--- src/rtl/cnn_pkg.sv ---
`default_nettype none
// ============================================================================
//  Module      : cnn_pkg
//  Description : Shared definitions for the convolution row engine and its
//                stream-side loader: default word width and job geometry,
//                the Q8.8 word type and the loader state encoding.
//  Ports       : none (package)
//  Revision    : 1.0 - initial release
// ============================================================================
package cnn_pkg;

   // Default job geometry; the row engine and loader both size from these.
   localparam int DATA_W_DEF = 16;  // Q8.8 signed word
   localparam int IN_LEN_DEF = 28;  // row samples per job
   localparam int K_DEF      = 8;   // kernel taps per job

   typedef logic signed [DATA_W_DEF-1:0] q88_t;

   typedef enum logic [2:0] {
      ST_LOAD_K = 3'd0,
      ST_LOAD_R = 3'd1,
      ST_START  = 3'd2,
      ST_WAIT   = 3'd3,
      ST_CLEAR  = 3'd4,
      ST_DRAIN  = 3'd5
   } loader_state_t;

   // Index width able to address the larger of two buffers (minimum 1 bit).
   function automatic int idx_width(input int a, input int b);
      int m;
      m = (a > b) ? a : b;
      return (m <= 2) ? 1 : $clog2(m);
   endfunction

endpackage : cnn_pkg
`default_nettype wire

--- src/rtl/row_loader_if.sv ---
`default_nettype none
// ============================================================================
//  Module      : row_loader_if
//  Description : Valid/ready word stream feeding the row loader.
//  Signals     : s_valid  - stream word valid         (master -> slave)
//                s_ready  - slave accepts this cycle  (slave  -> master)
//                s_data   - stream word, signed Q8.8  (master -> slave)
//                s_last   - final word of a job       (master -> slave)
//  Modports    : master (stream source), slave (row_loader)
//  Revision    : 1.0 - initial release
// ============================================================================
interface row_loader_if
   import cnn_pkg::*;
#(
   parameter int DATA_W = DATA_W_DEF
);
   logic              s_valid;
   logic              s_ready;
   logic [DATA_W-1:0] s_data;
   logic              s_last;

   modport master (output s_valid, output s_data, output s_last, input s_ready);
   modport slave  (input s_valid, input s_data, input s_last, output s_ready);

endinterface : row_loader_if
`default_nettype wire

--- src/rtl/row_loader_job_framer.sv ---
`default_nettype none
// ============================================================================
//  Module      : job_framer
//  Description : Word index counter and framing checker for the row loader.
//                Tracks the position of the next word inside the buffer being
//                filled, flags the expected final row word and detects
//                s_last arriving early or missing on the final word.
//  Ports       : clk, rst       - clock, asynchronous active-high reset
//                xfer_i         - a stream word transfers this cycle
//                load_k_i       - loader is filling the kernel buffer
//                load_r_i       - loader is filling the row buffer
//                last_i         - s_last of the current word
//                word_idx_o     - index of the current word in its buffer
//                kern_end_o     - current word is the last kernel tap
//                is_final_o     - current word is the expected final row word
//                early_last_o   - s_last on a transferred non-final word
//                err_len_o      - sticky framing error
//  Revision    : 1.0 - initial release
// ============================================================================
module job_framer
   import cnn_pkg::*;
#(
   parameter int K      = K_DEF,
   parameter int IN_LEN = IN_LEN_DEF,
   parameter int IDX_W  = idx_width(K_DEF, IN_LEN_DEF)
)(
   input  wire logic             clk,
   input  wire logic             rst,
   input  wire logic             xfer_i,
   input  wire logic             load_k_i,
   input  wire logic             load_r_i,
   input  wire logic             last_i,
   output logic [IDX_W-1:0]      word_idx_o,
   output logic                  kern_end_o,
   output logic                  is_final_o,
   output logic                  early_last_o,
   output logic                  err_len_o
);

   localparam logic [IDX_W-1:0] KERN_LAST = IDX_W'(K - 1);
   localparam logic [IDX_W-1:0] ROW_LAST  = IDX_W'(IN_LEN - 1);

   logic [IDX_W-1:0] idx_q, idx_d;
   logic             err_q, err_d;
   logic             kern_end, is_final, early_last, late_miss;

   always_comb begin
      kern_end   = load_k_i && (idx_q == KERN_LAST);
      is_final   = load_r_i && (idx_q == ROW_LAST);
      // Any s_last in the kernel phase is early: a job always ends on a row word.
      early_last = xfer_i && last_i && (load_k_i || (load_r_i && !is_final));
      late_miss  = xfer_i && is_final && !last_i;

      idx_d = idx_q;
      if (!(load_k_i || load_r_i)) begin
         // Outside the fill phases the index parks at 0 so a new phase
         // (including a resume straight into the row phase) starts clean.
         idx_d = '0;
      end else if (xfer_i) begin
         if (kern_end || is_final || early_last) begin
            idx_d = '0;
         end else begin
            idx_d = idx_q + IDX_W'(1);
         end
      end

      err_d = err_q | early_last | late_miss;
   end

   always_ff @(posedge clk or posedge rst) begin
      if (rst) begin
         idx_q <= '0;
         err_q <= 1'b0;
      end else begin
         idx_q <= idx_d;
         err_q <= err_d;
      end
   end

   assign word_idx_o   = idx_q;
   assign kern_end_o   = kern_end;
   assign is_final_o   = is_final;
   assign early_last_o = early_last;
   assign err_len_o    = err_q;

endmodule : job_framer
`default_nettype wire

--- src/rtl/row_loader.sv ---
`default_nettype none
// ============================================================================
//  Module      : row_loader
//  Description : Stream-side writer for the convolution row engine. Fills an
//                K-tap kernel buffer and an IN_LEN-sample row buffer from a
//                valid/ready word stream, starts the engine, waits for its
//                sticky done, pulses an engine clear and returns to loading.
//                Malformed jobs (s_last early or missing) raise a sticky
//                err_len and are discarded without starting the engine.
//  Ports       : clk, rst       - clock, asynchronous active-high reset
//                s_if           - stream slave (s_valid/s_ready/s_data/s_last)
//                kern_buf       - kernel taps, index 0 first received
//                row_buf        - row samples, index 0 first received
//                eng_start      - one-cycle engine start pulse
//                eng_done       - engine done level (sticky until cleared)
//                eng_clear      - one-cycle engine clear pulse
//                busy           - high from START through CLEAR
//                err_len        - sticky framing error
//                job_count      - completed jobs, wraps at 16 bits
//  Option      : ROW_LOADER_KEEP_KERNEL_EN - once a first job has completed
//                cleanly the kernel is retained; later jobs carry row words
//                only (IN_LEN words, s_last on row word IN_LEN-1).
//  Revision    : 1.0 - initial release
// ============================================================================
module row_loader
   import cnn_pkg::*;
#(
   parameter int DATA_W = DATA_W_DEF,
   parameter int IN_LEN = IN_LEN_DEF,
   parameter int K      = K_DEF
)(
   input  wire logic          clk,
   input  wire logic          rst,
   row_loader_if.slave        s_if,
   output logic [DATA_W-1:0]  kern_buf [K],
   output logic [DATA_W-1:0]  row_buf  [IN_LEN],
   output logic               eng_start,
   input  wire logic          eng_done,
   output logic               eng_clear,
   output logic               busy,
   output logic               err_len,
   output logic [15:0]        job_count
);

   localparam int IDX_W  = idx_width(K, IN_LEN);
   localparam int KIDX_W = idx_width(K, 1);
   localparam int RIDX_W = idx_width(IN_LEN, 1);

   loader_state_t     state_q, state_d;
   loader_state_t     resume_state;
   logic              ready_en_q;
   logic              busy_q;
   logic [15:0]       job_count_q;
   logic [DATA_W-1:0] kern_q [K];
   logic [DATA_W-1:0] row_q  [IN_LEN];

   logic              in_load_k, in_load_r, in_drain;
   logic              xfer;
   logic              start_c, clear_c;
   logic [IDX_W-1:0]  word_idx;
   logic              kern_end, is_final, early_last;

   // ------------------------------------------------------------------------
   // Stream handshake. ready_en_q holds s_ready low while rst is asserted
   // and for the first edge after release, even though the state register
   // already sits in LOAD_K.
   // ------------------------------------------------------------------------
   assign in_load_k     = (state_q == ST_LOAD_K);
   assign in_load_r     = (state_q == ST_LOAD_R);
   assign in_drain      = (state_q == ST_DRAIN);
   assign s_if.s_ready  = ready_en_q && (in_load_k || in_load_r || in_drain);
   assign xfer          = s_if.s_valid && s_if.s_ready;

   job_framer #(
      .K      (K),
      .IN_LEN (IN_LEN),
      .IDX_W  (IDX_W)
   ) u_framer (
      .clk          (clk),
      .rst          (rst),
      .xfer_i       (xfer),
      .load_k_i     (in_load_k),
      .load_r_i     (in_load_r),
      .last_i       (s_if.s_last),
      .word_idx_o   (word_idx),
      .kern_end_o   (kern_end),
      .is_final_o   (is_final),
      .early_last_o (early_last),
      .err_len_o    (err_len)
   );

   // ------------------------------------------------------------------------
   // Where a finished or abandoned job hands back to: kernel phase, or the
   // row phase once a kernel has been retained.
   // ------------------------------------------------------------------------
`ifdef ROW_LOADER_KEEP_KERNEL_EN
   logic kern_valid_q;

   // Set only by a job that reaches START, so a faulted first job leaves the
   // kernel marked invalid and the next job reloads it.
   always_ff @(posedge clk or posedge rst) begin
      if (rst) begin
         kern_valid_q <= 1'b0;
      end else if (state_q == ST_START) begin
         kern_valid_q <= 1'b1;
      end
   end

   assign resume_state = kern_valid_q ? ST_LOAD_R : ST_LOAD_K;
`else
   assign resume_state = ST_LOAD_K;
`endif

   // ------------------------------------------------------------------------
   // Control FSM: next state and pulse outputs.
   // ------------------------------------------------------------------------
   always_comb begin
      state_d = state_q;
      start_c = 1'b0;
      clear_c = 1'b0;
      case (state_q)
         ST_LOAD_K: begin
            if (xfer) begin
               if (early_last) begin
                  state_d = resume_state;
               end else if (kern_end) begin
                  state_d = ST_LOAD_R;
               end
            end
         end
         ST_LOAD_R: begin
            if (xfer) begin
               if (early_last) begin
                  state_d = resume_state;
               end else if (is_final) begin
                  state_d = s_if.s_last ? ST_START : ST_DRAIN;
               end
            end
         end
         ST_START: begin
            start_c = 1'b1;
            state_d = ST_WAIT;
         end
         ST_WAIT: begin
            if (eng_done) begin
               state_d = ST_CLEAR;
            end
         end
         ST_CLEAR: begin
            clear_c = 1'b1;
            state_d = resume_state;
         end
         ST_DRAIN: begin
            if (xfer && s_if.s_last) begin
               state_d = resume_state;
            end
         end
         default: begin
            state_d = ST_LOAD_K;
         end
      endcase
   end

   // ------------------------------------------------------------------------
   // State, status and counters. busy tracks the engine-owned window
   // START..CLEAR from the registered next state so it rises with eng_start.
   // ------------------------------------------------------------------------
   always_ff @(posedge clk or posedge rst) begin
      if (rst) begin
         state_q     <= ST_LOAD_K;
         ready_en_q  <= 1'b0;
         busy_q      <= 1'b0;
         job_count_q <= 16'd0;
      end else begin
         state_q    <= state_d;
         ready_en_q <= 1'b1;
         busy_q     <= (state_d == ST_START) || (state_d == ST_WAIT) ||
                       (state_d == ST_CLEAR);
         if (state_q == ST_CLEAR) begin
            job_count_q <= job_count_q + 16'd1;
         end
      end
   end

   // ------------------------------------------------------------------------
   // Operand buffers, written in place. A discarded job may leave partial
   // contents behind; the engine only looks at them between START and CLEAR.
   // ------------------------------------------------------------------------
   always_ff @(posedge clk or posedge rst) begin
      if (rst) begin
         for (int i = 0; i < K; i++) begin
            kern_q[i] <= '0;
         end
         for (int j = 0; j < IN_LEN; j++) begin
            row_q[j] <= '0;
         end
      end else if (xfer) begin
         if (in_load_k) begin
            kern_q[word_idx[KIDX_W-1:0]] <= s_if.s_data;
         end else if (in_load_r) begin
            row_q[word_idx[RIDX_W-1:0]] <= s_if.s_data;
         end
      end
   end

   generate
      for (genvar gi = 0; gi < K; gi++) begin : g_kern_out
         assign kern_buf[gi] = kern_q[gi];
      end
      for (genvar gj = 0; gj < IN_LEN; gj++) begin : g_row_out
         assign row_buf[gj] = row_q[gj];
      end
   endgenerate

   assign eng_start = start_c;
   assign eng_clear = clear_c;
   assign busy      = busy_q;
   assign job_count = job_count_q;

endmodule : row_loader
`default_nettype wire

--- src/flat_wrapper.sv ---
// flat-port wrapper written by rule: the top's interface ports become plain ports
module row_loader_flat import cnn_pkg::*;
#(
   parameter int DATA_W = DATA_W_DEF,
   parameter int IN_LEN = IN_LEN_DEF,
   parameter int K      = K_DEF
)
  (clk, rst, kern_buf, row_buf, eng_start, eng_done, eng_clear, busy, err_len, job_count, s_if_s_valid, s_if_s_data, s_if_s_last, s_if_s_ready);
  row_loader_if #(.DATA_W(DATA_W)) s_if_i ();
  input  wire logic clk;
  input  wire logic rst;
  output logic [DATA_W-1:0] kern_buf[K];
  output logic [DATA_W-1:0] row_buf[IN_LEN];
  output logic eng_start;
  input  wire logic eng_done;
  output logic eng_clear;
  output logic busy;
  output logic err_len;
  output logic [15:0] job_count;
  input wire logic [$bits(s_if_i.s_valid)-1:0] s_if_s_valid;
  input wire logic [$bits(s_if_i.s_data)-1:0] s_if_s_data;
  input wire logic [$bits(s_if_i.s_last)-1:0] s_if_s_last;
  output wire logic [$bits(s_if_i.s_ready)-1:0] s_if_s_ready;
  assign s_if_i.s_valid = s_if_s_valid;
  assign s_if_i.s_data = s_if_s_data;
  assign s_if_i.s_last = s_if_s_last;
  assign s_if_s_ready = s_if_i.s_ready;
  row_loader #(.DATA_W(DATA_W), .IN_LEN(IN_LEN), .K(K)) u_core (.clk(clk), .rst(rst), .s_if(s_if_i), .kern_buf(kern_buf), .row_buf(row_buf), .eng_start(eng_start), .eng_done(eng_done), .eng_clear(eng_clear), .busy(busy), .err_len(err_len), .job_count(job_count));
endmodule
--- config.mk ---
export PLATFORM = asap7
export DESIGN_NAME = row_loader_flat
export DESIGN_NICKNAME = d
export VERILOG_FILES = /design/src/rtl/cnn_pkg.sv /design/src/rtl/row_loader_if.sv /design/src/rtl/row_loader_job_framer.sv /design/src/rtl/row_loader.sv /design/src/flat_wrapper.sv
export SDC_FILE = /design/constraint.sdc
export NUM_CORES = 1
export LEC_CHECK = 0
export BUFFER_PORTS_ARGS = -buffer_cell BUFx4_ASAP7_75t_R
export CORE_MARGIN = 0.75
export CORE_UTILIZATION = 45
export CORNER = TC
export CTS_BUF_LIST = BUFx8_ASAP7_75t_R
export DETAILED_ROUTE_END_ITERATION = 8
export HOLD_SLACK_MARGIN = 15.0
export PLACE_DENSITY = 0.71
export SLEW_MARGIN = 0
export SYNTH_ARGS = -nofsm -noshare
export SYNTH_HDL_FRONTEND = slang
export SYNTH_SLANG_ARGS = --single-unit
--- constraint.sdc ---
# times in ps, capacitances in fF
create_clock -name clk -period 2070 [get_ports clk]
set_input_delay 517.5 -clock clk [delete_from_list [all_inputs] [get_ports clk]]
set_output_delay 517.5 -clock clk [all_outputs]
set_load 2 [all_outputs]
Word level (Yosys, flattened, before mapping) --
Index checks and enable logic that the tools add are counted.
Cells by class: $lt $le $gt $ge 4, multiplexer cells 21, equal/unequal tests 11, reductions and logical operators 23, add/sub/neg operators 2, bitwise gates (word level) 5
Operator list (count):
- $bwmux 448 | 1
- $bwmux 128 | 1
- $demux 16 s5 | 1
- $demux 16 s3 | 1
- $mux 16 | 2
- $mux 3 | 9
- $add 16x1->16 const B | 1
- $mux 5 | 3
- $pmux 3 s5 | 1
- $eq 3x2->1 const B | 4
- $logic_and 1x1->1 | 11
- $eq 3x3->1 const B | 3
- $logic_or 1x1->1 | 7
- $ge 6x6->1 const B | 1
- $lt 6x1->1 const B | 1
- $not 5->6 | 1
- $add 5x1->5 const B | 1
- $eq 5x3->1 const B | 1
- $eq 5x5->1 const B | 1
- $ge 4x4->1 const B | 1
- $lt 4x1->1 const B | 1
- $not 3->4 | 1
- $eq 3x1->1 const B | 1
- $logic_not 3->1 | 1
- 7 further kinds | 10
Storage, ports and cells: input bits 21, bits in registers 603, output and inout port bits 597

Longest topological paths before layout --
Gate-level depths: netlist of run 1.
word-level depth 13, depth in mapped cells 9, gate-level depth less buffers 6

Hierarchy --
Synthesis of run 1 repeated with hierarchy kept, for this count alone.
Unflattened totals: cell total of the unflattened synthesis 2698, area, all modules 395.657 um^2
Modules (own cells, without submodules):
- row_loader | cells an instance 2651, sequential area each 226.311 um^2, area each 389.301 um^2, times used 1
- job_framer | cells an instance 47, sequential area each 2.274 um^2, area each 6.357 um^2, times used 1

Worst setup path after synthesis of run 1 --
Ideal clock, no wire load.
path type input-to-reg, from input s_if_s_valid, to register u_core.row_q (netlist bit u_core.row_buf[112]), data arrival time 744.6 ps, buffers on the path 3, data required time 2051.2 ps, setup slack 1306.6 ps, stages 8, path through INVx2 -> BUFx6f -> OR5x1 -> BUFx3 -> OR4x2 -> BUFx4f -> NAND2x1 -> OA21x2
Between the ends: longest elaborated chain between the ends 2
RTL lines:
- from (decl) | line flat_wrapper.sv:20 | input wire logic [$bits(s_if_i.s_valid)-1:0] s_if_s_valid;
- $logic_and 1x1->1 | line row_loader.sv:72 | assign xfer = s_if.s_valid && s_if.s_ready;
- $reduce_and 3->1 (no line)
- to (signal, indexed assignment) | line row_loader.sv:201 | row_q[word_idx[RIDX_W-1:0]] <= s_if.s_data;
- to (decl) | line row_loader.sv:55 | logic [DATA_W-1:0] row_q [IN_LEN];
Every way passes these cells. A chain may end at the register's enable or synchronous reset.

Final worst setup path of run 1 --
from register u_core.state_q[2], to output s_if_s_ready
Between the ends: longest elaborated chain between the ends 4, elaborated cells on any way between the ends 6, classes of those cells eq/ne (2); reduce/logical (4)
RTL lines:
- from (decl) | line row_loader.sv:49 | loader_state_t state_q, state_d;
- from (signal assigned) | line row_loader.sv:175 | state_q <= state_d;
- $eq 3x1->1 / $logic_not 3->1 (equally long branches) | line row_loader.sv:69, row_loader.sv:68
- $logic_or 1x1->1 | line row_loader.sv:71 | assign s_if.s_ready = ready_en_q && (in_load_k || in_load_r || in_drain);
- $logic_or 1x1->1 * | line row_loader.sv:71
- $logic_and 1x1->1 * | line row_loader.sv:71
- to (decl) | line flat_wrapper.sv:23 | output wire logic [$bits(s_if_i.s_ready)-1:0] s_if_s_ready;
Mark *: on every way between the ends. The rest lies on a longest branch, timed or not.

==> run_results.csv, run 1 <==
group,metric,value,unit
final_layout,drive_gt1_frac,0.361,
clocking,clk_latency,91,ps
sta,fin_tns_setup,0,ps
grt,grt_pass1_wl,15300,µm
drt,firstDrtPassIters,7,
sta,rsz0062_at_grt,"no",
power_and_ir_drop,power_density,3080,nW/µm²
clocking,postCtsResizedCells,0,
synth,seq_area_frac_synth,0.581,
sta,finalSetupViolations,0,
sta,finalClockSkew,7.53,ps
drt,m3_length,5040,µm
placed_design,io_buffers,617,
power_and_ir_drop,p_leak,372,nW
final_layout,antenna_cells,0,
worst_setup_path,crit_family,"flip-flops",
synth,yosysWarnings,1,
sta,fmaxAchievable,1.19,GHz
clocking,clock_path_buffers,3,
drt,vias,28300,
floorplan,rows,109,
sta,min_period,841,ps
worst_setup_path,cp_cell_sequence,"INVx2, AO211x2, INVx1, BUFx4",
clocking,clk_pin_slew_worst_paths,16,ps
final_layout,final_cell_mix,"INVx1, BUFx4, TIEHIx1",
clocking,postCtsSetupRepairBufs,0,
drt,wl_m4,1590,µm
floorplan,die-area,966,µm²
grt,grt-ovfl-total,0,
worst_setup_path,cp.required,1553,ps
worst_setup_path,path_buf_inv,3,
clocking,htree_levels,3,
worst_setup_path,endpoint_kind,"output pin",
sta,tightest_slew,359,ps
sta,final_hold_viol_count,0,
outcome,violations,"max-slew violations",
worst_setup_path,cp.arrival,324,ps
final_layout,layoutNonFillerInstCount,4147,
floorplan,ios,618,
sta,report.final.slew_viol_count,55,
drt,ant_nets,0,
drt,drt-m2-wl,3570,µm
worst_setup_path,max_stage_delay,91,ps
clocking,root_buffer,"BUFx8",
synth,synth.ff_latch_count,603,
final_layout,syn_to_final_growth,26.4,%
floorplan,die_w,31.1,µm
sta,fin_crit_sh,0.406,
grt,grt_max_degree,147,
placed_design,place.gp.congestion,0.586,
sta,relSlewSlack,-0.121,
min_path,min-delay-path-class,"flop to flop",
placed_design,placed_cell_area,479,µm²
placed_design,dp.final_hpwl,6900,µm
clocking,cts-buffers-inserted,74,
drt,viasPerCell,6.82,
outcome,outcome,"complete, but fails checks",
floorplan,start_util,0.453,
power_and_ir_drop,peakVddDrop,0.000879,V
final_layout,final_common_cell,"INVx1",
worst_setup_path,startpoint_type,"flop",
drt,drc,0,
job,cap_violations,0,
synth,synth.distinct_cells,32,
worst_setup_path,critical_path_class,"flop to output pin",
drt,wl_per_cell,2.55,µm
final_layout,stdcell_area,498,µm²
placed_design,placedCellCount,4017,
clocking,ctsHoldBuffers,0,
drt,drt_iter0_drc,877,
synth,syn_inst,2677,
synth,synth.cell_area,394,µm²
worst_setup_path,crit_fanout,9,
clocking,cts_tree,"built",
grt,grt_pass1_vias,24600,
clocking,clkSinkCount,603,
grt,track_usage,0.129,
worst_setup_path,slowest_stage,"DFFASRHQNx1",
floorplan,placeableCoreArea,869,µm²
final_layout,nets,3841,
synth,syn_avg_cell_area,0.147,µm²
floorplan,die_h,31.1,µm
drt,routed_wl,10600,µm
==> path summary, 6_finish.rpt <==
check	slack, ps	from	endpoint	cells after the start
worst max register to register	1578	u_core.u_framer.word_idx_o[2]	u_core.row_buf[9]	5
min in group asynchronous	450	rst	u_core.row_buf[388]	2
max in group asynchronous	1244	rst	u_core.row_buf[105]	4
worst min-delay path	70	u_core.row_buf[388]	u_core.row_buf[388]	2
worst min register to register	70	u_core.row_buf[388]	u_core.row_buf[388]	2
worst max-delay path	1229	u_core.state_q[2]	s_if_s_ready	4
==> cells by family (layout without fill, tap and decap cells) <==
logic type	Yosys count	in the layout	share of synthesized area
AO/OA/AOI/OAI	602	602	0.158
AND/OR/NAND/NOR	664	664	0.150
XOR/XNOR	13	13	0.00530
buffers and inverters	794	1388	0.106
other	1	604	0.000111
flip-flops	603	603	0.581
==> tightest hold or removal path: stages, from the launching register on <==
cell and delay (ps):
DFFASRHQNx1 58, NAND2x1 10, OA21x2 16
==> stage by stage <==
stage	utilization	worst slack, ps	hold WS [ps]	power [W]
final	0.572	1229	70.2	0.00153
after floorplan	-	716	68.6	0.000992
after CTS	0.572	1226	70.4	0.00154
after global placement	0.551	1193	70.1	0.00125
after detailed placement	0.551	1189	70.2	0.00125
after global routing	0.572	1214	71.7	0.00158
==> cell type report <==
type                    count  area (µm²)
inverters                 609        26.8
well taps                 273        7.96
multi-input cells        1279         123
clock buffers              95        16.6
repair buffers            649        65.9
clock inverters            35        2.14
tie cells                 604        26.4
fillers                  4508         372
flip-flops and latches    603         229
==> cells in the mapped netlist <==
master	n	area (µm²)
BUFx2	128	9.33
BUFx6f	13	1.90
BUFx3	41	3.59
OA33x2	1	0.146
NOR2x1	4	0.350
OR3x1	15	1.31
OR5x1	4	0.467
OAI21x1	4	0.467
INVx2	3	0.175
AND2x2	9	0.787
OR4x2	7	0.816
AND5x1	1	0.117
AO211x2	2	0.467
AOI22x1	1	0.146
NAND2x1	568	49.7
TIEHIx1	1	0.0437
AO221x1	2	0.292
AOI211x1	1	0.175
AO21x1	6	0.525
OAI22x1	1	0.146
AND4x1	2	0.204
OR2x2	21	1.84
AND3x1	3	0.262
NOR3x1	1	0.160
OA21x2	579	59.1
OA211x2	3	0.350
XNOR2x2	13	2.08
OR4x1	29	2.96
DFFASRHQNx1	603	229
BUFx4f	3	0.350
AO32x1	2	0.233
INVx1	606	26.5
==> metal layers <==
| metal | part of all wire | GRT usage | vias up |
|---|---|---|---|
| M1 | - | - | 9701 |
| M2 | 0.34 | 0.300 | 15800 |
| M3 | 0.48 | 0.252 | 2291 |
| M4 | 0.15 | 0.0552 | 496 |
| M5 | 0.034 | 0.0291 | 12 |
| M6 | 0.00019 | 0 | 4 |
| M7 | 0.00076 | 0 | - |
==> state kept, by name, indices dropped and copies added (netlist names) <==
name	cells
u_core.row_buf	448
u_core.kern_buf	128
u_core.job_count	16
u_core.u_framer.word_idx_o	5
u_core.state_q	3
u_core.busy	1
u_core.ready_en_q	1
u_core.u_framer.err_len_o	1
==> where the power goes <==
| group | switching [W] | internal [W] |
|---|---|---|
| Clock | 0.000128 | 0.000159 |
| Combinational | 0.000269 | 0.000361 |
| Sequential | 0.0000953 | 0.000520 |
| Total | 0.000492 | 0.00104 |
No activity file was read; power rests on OpenSTA's default activity.
==> inputs of run 2 (changes only) <==
--- a/config.mk
+++ b/config.mk
@@ -12,7 +12,7 @@
 export CTS_BUF_LIST = BUFx8_ASAP7_75t_R
 export DETAILED_ROUTE_END_ITERATION = 8
 export HOLD_SLACK_MARGIN = 15.0
-export PLACE_DENSITY = 0.71
+export PLACE_DENSITY = 0.69
 export SLEW_MARGIN = 0
 export SYNTH_ARGS = -nofsm -noshare
 export SYNTH_HDL_FRONTEND = slang
==> constraint.sdc (replaced) <==
# times in ps, capacitances in fF
create_clock -name clk -period 880 [get_ports clk]
set_input_delay 220 -clock clk [delete_from_list [all_inputs] [get_ports clk]]
set_output_delay 220 -clock clk [all_outputs]
set_load 2 [all_outputs]
==> run_results.csv, run 2 (synthesis gave the netlist of run 1 again) <==
group,metric,value,unit
clocking,htree_levels,3,
floorplan,die_w,31.1,µm
worst_setup_path,critPathLaunch,"u_core.state_q[2]",
final_layout,stdcell_area,497,µm²
min_path,min-delay-path-class,"flop to flop",
final_layout,final_common_cell,"INVx1",
worst_setup_path,r2r_setup_slack,385,ps
power_and_ir_drop,p_comb_frac,0.413,
min_path,worstHoldStart,"u_core.row_buf[146]",
drt,drt_iter0_drc,796,
sta,finalClockSkew,6.61,ps
sta,min_period,545,ps
power_and_ir_drop,power_frac_seq,0.402,
final_layout,drive_gt1_frac,0.360,
drt,drc,0,
worst_setup_path,critical_path_class,"flop to output pin",
placed_design,io_buffers,617,
final_layout,final_cell_mix,"INVx1, BUFx4, TIEHIx1",
sta,rsz0062_at_grt,"no",
drt,firstDrtPassIters,4,
sta,relSlewSlack,0.138,
power_and_ir_drop,p_clk_frac,0.185,
sta,finalSetupViolations,0,
worst_setup_path,crit_fanout,9,
worst_setup_path,r2r_end,"u_core.row_buf[14]",
clocking,ctsHoldBuffers,0,
sta,final_hold_viol_count,0,
final_layout,n_fill_cell,4627,
power_and_ir_drop,power_density,7230,nW/µm²
worst_setup_path,endpoint_kind,"output pin",
worst_setup_path,cp_cell_sequence,"INVx2, AO211x2, INVx1, BUFx4",
clocking,root_buffer,"BUFx8",
sta,report.final.slew_viol_count,0,
power_and_ir_drop,switching_share,0.321,
clocking,clkSinkCount,603,
placed_design,placed_cell_area,479,µm²
clocking,cts_tree,"built",
placed_design,place.gp.congestion,0.584,
final_layout,multi_input_area,123,µm²
grt,grt-ovfl-total,0,
placed_design,pre_cts_slack,290,ps
sta,fmaxAchievable,1.84,GHz
job,cap_violations,0,
grt,track_usage,0.130,
floorplan,die-area,966,µm²
floorplan,die_h,31.1,µm
clocking,postCtsResizedCells,0,
drt,wl_per_cell,2.57,µm
worst_setup_path,endpoint,"s_if_s_ready",
worst_setup_path,crit_family,"flip-flops",
clocking,postCtsSetupRepairBufs,0,
sta,setup_ws,335,ps
final_layout,syn_to_final_growth,26.4,%
worst_setup_path,r2r_cells,5,
sta,fin_crit_sh,0.619,
grt,grt_max_degree,133,
final_layout,largest_reg_flops,448,
final_layout,antenna_cells,0,
drt,routed_wl,10600,µm
placed_design,dp.final_hpwl,6880,µm
power_and_ir_drop,peakVddDrop,0.00204,V
power_and_ir_drop,p_leak,372,nW
final_layout,nets,3840,
power_and_ir_drop,switchingPower,0.00116,W
worst_setup_path,cp.depth,4,
drt,ant_nets,0,
worst_setup_path,startpoint_type,"flop",
final_layout,postLayoutCoreUtil,0.572,
grt,grt_pass1_wl,15400,µm
outcome,outcome,"completed",
final_layout,regArea,229,µm²
power_and_ir_drop,power.internal,0.00244,W
clocking,cts-buffers-inserted,73,
clocking,clk_pin_slew_worst_paths,16,ps
drt,vias,28300,
worst_setup_path,max_stage_delay,93,ps
power_and_ir_drop,finalPower,0.00360,W
floorplan,rows,109,
floorplan,start_util,0.453,
worst_setup_path,cp.arrival,325,ps
worst_setup_path,r2r-start,"u_core.u_framer.word_idx_o[2]",
worst_setup_path,cp.required,660,ps
floorplan,placeableCoreArea,869,µm²
grt,grt_pass1_vias,24600,
drt,viasPerCell,6.83,
worst_setup_path,path_buf_inv,3,
clocking,clock_path_buffers,3,
sta,fin_tns_setup,0,ps
clocking,clk_latency,91,ps
sta,tightest_slew,276,ps
worst_setup_path,slowest_stage,"DFFASRHQNx1",
floorplan,ios,618,
## run 2: changes by cell type in the layout (fill, tap and decap cells not counted)
cell,delta
BUFx3,-1
BUFx6f,+1
BUFx8,-1
INVx1,+5
INVx11,+1
INVx2,-6
INVx3,+1
INVx8,-1
## run 2: tightest hold or removal path: cells and delay by family, from the launching register on
family / cells / cell delay, ps
simple gates: 1 / 10
compound gates: 1 / 16
flops: 1 / 58
## run 2: worst min-delay path by stage
stage | end | slack, ps | cells after the start
floorplan | u_core.row_buf[240] | 69 | 2
global placement | u_core.kern_buf[65] | 70 | 2
detailed placement | u_core.row_buf[412] | 70 | 2
CTS | u_core.row_buf[146] | 70 | 2
global route | u_core.row_buf[151] | 71 | 2
finish | u_core.row_buf[146] | 70 | 2
## run 2: final cells by class
cell class | count | area share
sequential | 603 | 0.460
tap | 273 | 0.0160
clock buffer | 94 | 0.0331
tie | 604 | 0.0531
clock inverter | 35 | 0.00419
multi-input combinational | 1279 | 0.247
inverter | 609 | 0.0539
timing repair buffer | 649 | 0.133
## run 2: power by group through the flow
stage	sequential, W	combinational (W)	clock (W)
floorplan	0.00144	0.000891	0
global placement	0.00146	0.00148	0
detailed placement	0.00146	0.00149	0
CTS	0.00144	0.00149	0.000670
global route	0.00146	0.00155	0.000698
finish	0.00145	0.00149	0.000665
## run 2: per-layer routing
metal / vias to the layer above / track usage / wire, µm
M7: - / 0 / 0
M6: 0 / 0 / 0
M5: 4 / 0.0262 / 375
M4: 476 / 0.0572 / 1590
M3: 2272 / 0.252 / 5010
M2: 15900 / 0.307 / 3660
M1: 9699 / - / -
## run 2: per-stage QoR
step / hold slack (ps) / std cells
detailed placement: 70.1 / 4017
finish: 70.0 / 4146
CTS: 70.1 / 4146
global route: 71.0 / 4146
global placement: 70.1 / 4017
floorplan: 68.6 / 3280
==> inputs of run 3 (changes only) <==
==> constraint.sdc (replaced) <==
# times in ps, capacitances in fF
create_clock -name clk -period 520 [get_ports clk]
set_input_delay 130 -clock clk [delete_from_list [all_inputs] [get_ports clk]]
set_output_delay 130 -clock clk [all_outputs]
set_load 2 [all_outputs]
==> run_results.csv, run 3 (synthesis gave the netlist of run 1 again) <==
group,metric,value,unit
sta,report.final.slew_viol_count,0,
grt,grt_pass1_vias,24400,
placed_design,placedCellCount,4033,
drt,firstDrtPassIters,4,
clocking,ctsHoldBuffers,0,
grt,grt-ovfl-total,0,
power_and_ir_drop,power_density,12200,nW/µm²
sta,fin_crit_sh,0.881,
final_layout,stdcell_area,500,µm²
final_layout,largest_reg_flops,448,
final_layout,final_common_cell,"INVx1",
drt,ant_nets,0,
floorplan,ios,618,
final_layout,regArea,229,µm²
clocking,cts_tree,"built",
drt,m3_length,4950,µm
min_path,min-delay-path-class,"input pin to async pin",
drt,viasPerCell,6.76,
power_and_ir_drop,switchingPower,0.00196,W
final_layout,antenna_cells,0,
final_layout,postLayoutCoreUtil,0.575,
worst_setup_path,r2r_cells,5,
grt,grt_pass1_wl,15300,µm
worst_setup_path,critical_path_class,"flop to output pin",
worst_setup_path,crit_fanout,9,
floorplan,rows,109,
clocking,clock_path_buffers,3,
sta,finalClockSkew,5.63,ps
clocking,root_buffer,"BUFx8",
drt,drt-m2-wl,3730,µm
final_layout,nets,3856,
worst_setup_path,r2r_end,"u_core.u_framer.err_len_o",
power_and_ir_drop,switching_share,0.321,
placed_design,dp.final_hpwl,6940,µm
worst_setup_path,endpoint_kind,"output pin",
grt,track_usage,0.129,
drt,routed_wl,10600,µm
floorplan,die_h,31.1,µm
clocking,postCtsSetupRepairBufs,0,
clocking,htree_levels,3,
power_and_ir_drop,peakVddDrop,0.00392,V
sta,holdWs,61.6,ps
drt,drt_iter0_drc,701,
power_and_ir_drop,p_clk_frac,0.187,
drt,wl_m4,1520,µm
clocking,clk_latency,90,ps
power_and_ir_drop,p_leak,377,nW
placed_design,io_buffers,617,
placed_design,place.gp.congestion,0.580,
clocking,cts-buffers-inserted,73,
sta,rsz0062_at_grt,"no",
final_layout,syn_to_final_growth,27.0,%
worst_setup_path,cp.arrival,328,ps
final_layout,layoutNonFillerInstCount,4163,
floorplan,die-area,966,µm²
outcome,outcome,"completed",
worst_setup_path,startpoint_type,"flop",
grt,grt_max_degree,124,
floorplan,placeableCoreArea,869,µm²
drt,wl_per_cell,2.54,µm
worst_setup_path,r2r-start,"u_core.state_q[2]",
job,cap_violations,0,
clocking,clk_pin_slew_worst_paths,15,ps
drt,drc,0,
sta,fmaxAchievable,2.18,GHz
worst_setup_path,r2r_setup_slack,95,ps
final_layout,multi_input_area,123,µm²
sta,tightest_slew,242,ps
clocking,postCtsResizedCells,0,
power_and_ir_drop,p_comb_frac,0.413,
placed_design,placed_cell_area,481,µm²
drt,vias,28100,
floorplan,start_util,0.453,
sta,min_period,458,ps
final_layout,drive_gt1_frac,0.365,
clocking,clkSinkCount,603,
worst_setup_path,cp.required,390,ps
sta,final_hold_viol_count,0,
sta,relSlewSlack,0.245,
sta,fin_tns_setup,0,ps
sta,finalSetupViolations,0,
power_and_ir_drop,power.internal,0.00414,W
power_and_ir_drop,power_frac_seq,0.399,
final_layout,final_cell_mix,"INVx1, BUFx4, TIEHIx1",
floorplan,die_w,31.1,µm
final_layout,n_fill_cell,4583,
[run 3: layer usage]
metal	GRT usage	part of all wire	vias to the layer above
M1	-	-	9732
M2	0.310	0.35	15700
M6	0	0.00019	0
M4	0.0513	0.14	485
M7	0	0	-
M5	0.0286	0.035	6
M3	0.249	0.47	2182
[run 3: worst max path at each step]
stage | start | endpoint | slack (ps)
finish | u_core.state_q[2] | s_if_s_ready | 62
global route | u_core.state_q[2] | s_if_s_ready | 50
CTS | u_core.state_q[2] | s_if_s_ready | 61
detailed placement | s_if_s_valid | u_core.row_buf[98] | 75
global placement | s_if_s_valid | u_core.row_buf[354] | 80
floorplan | rst | u_core.busy | 63
[run 3: final cells by class]
| class | count | share of cell area |
|---|---|---|
| clock buffers | 95 | 0.0333 |
| multi-input cells | 1279 | 0.246 |
| well taps | 273 | 0.0159 |
| repair buffers | 665 | 0.136 |
| flip-flops and latches | 603 | 0.457 |
| tie cells | 604 | 0.0529 |
| clock inverters | 35 | 0.00406 |
| inverters | 609 | 0.0541 |
[run 3: power groups by stage]
| stage | registers, W | clock network, W | logic (W) |
|---|---|---|---|
| after floorplan | 0.00242 | 0 | 0.00151 |
| after global placement | 0.00247 | 0 | 0.00251 |
| after detailed placement | 0.00246 | 0 | 0.00253 |
| after CTS | 0.00244 | 0.00115 | 0.00254 |
| after global routing | 0.00247 | 0.00120 | 0.00263 |
| final | 0.00244 | 0.00114 | 0.00253 |
[run 3: stage by stage]
step,power (W),worst slack (ps)
after floorplan,0.00393,62.6
after global placement,0.00498,79.9
after detailed placement,0.00499,74.7
after CTS,0.00612,60.7
after global routing,0.00630,49.6
final,0.00611,61.7
[run 3: critical path, stage by stage (launching register included)]
cell and delay (ps):
DFFASRHQNx1 94, INVx2 33, AO211x2 50, INVx1 24, BUFx4 36
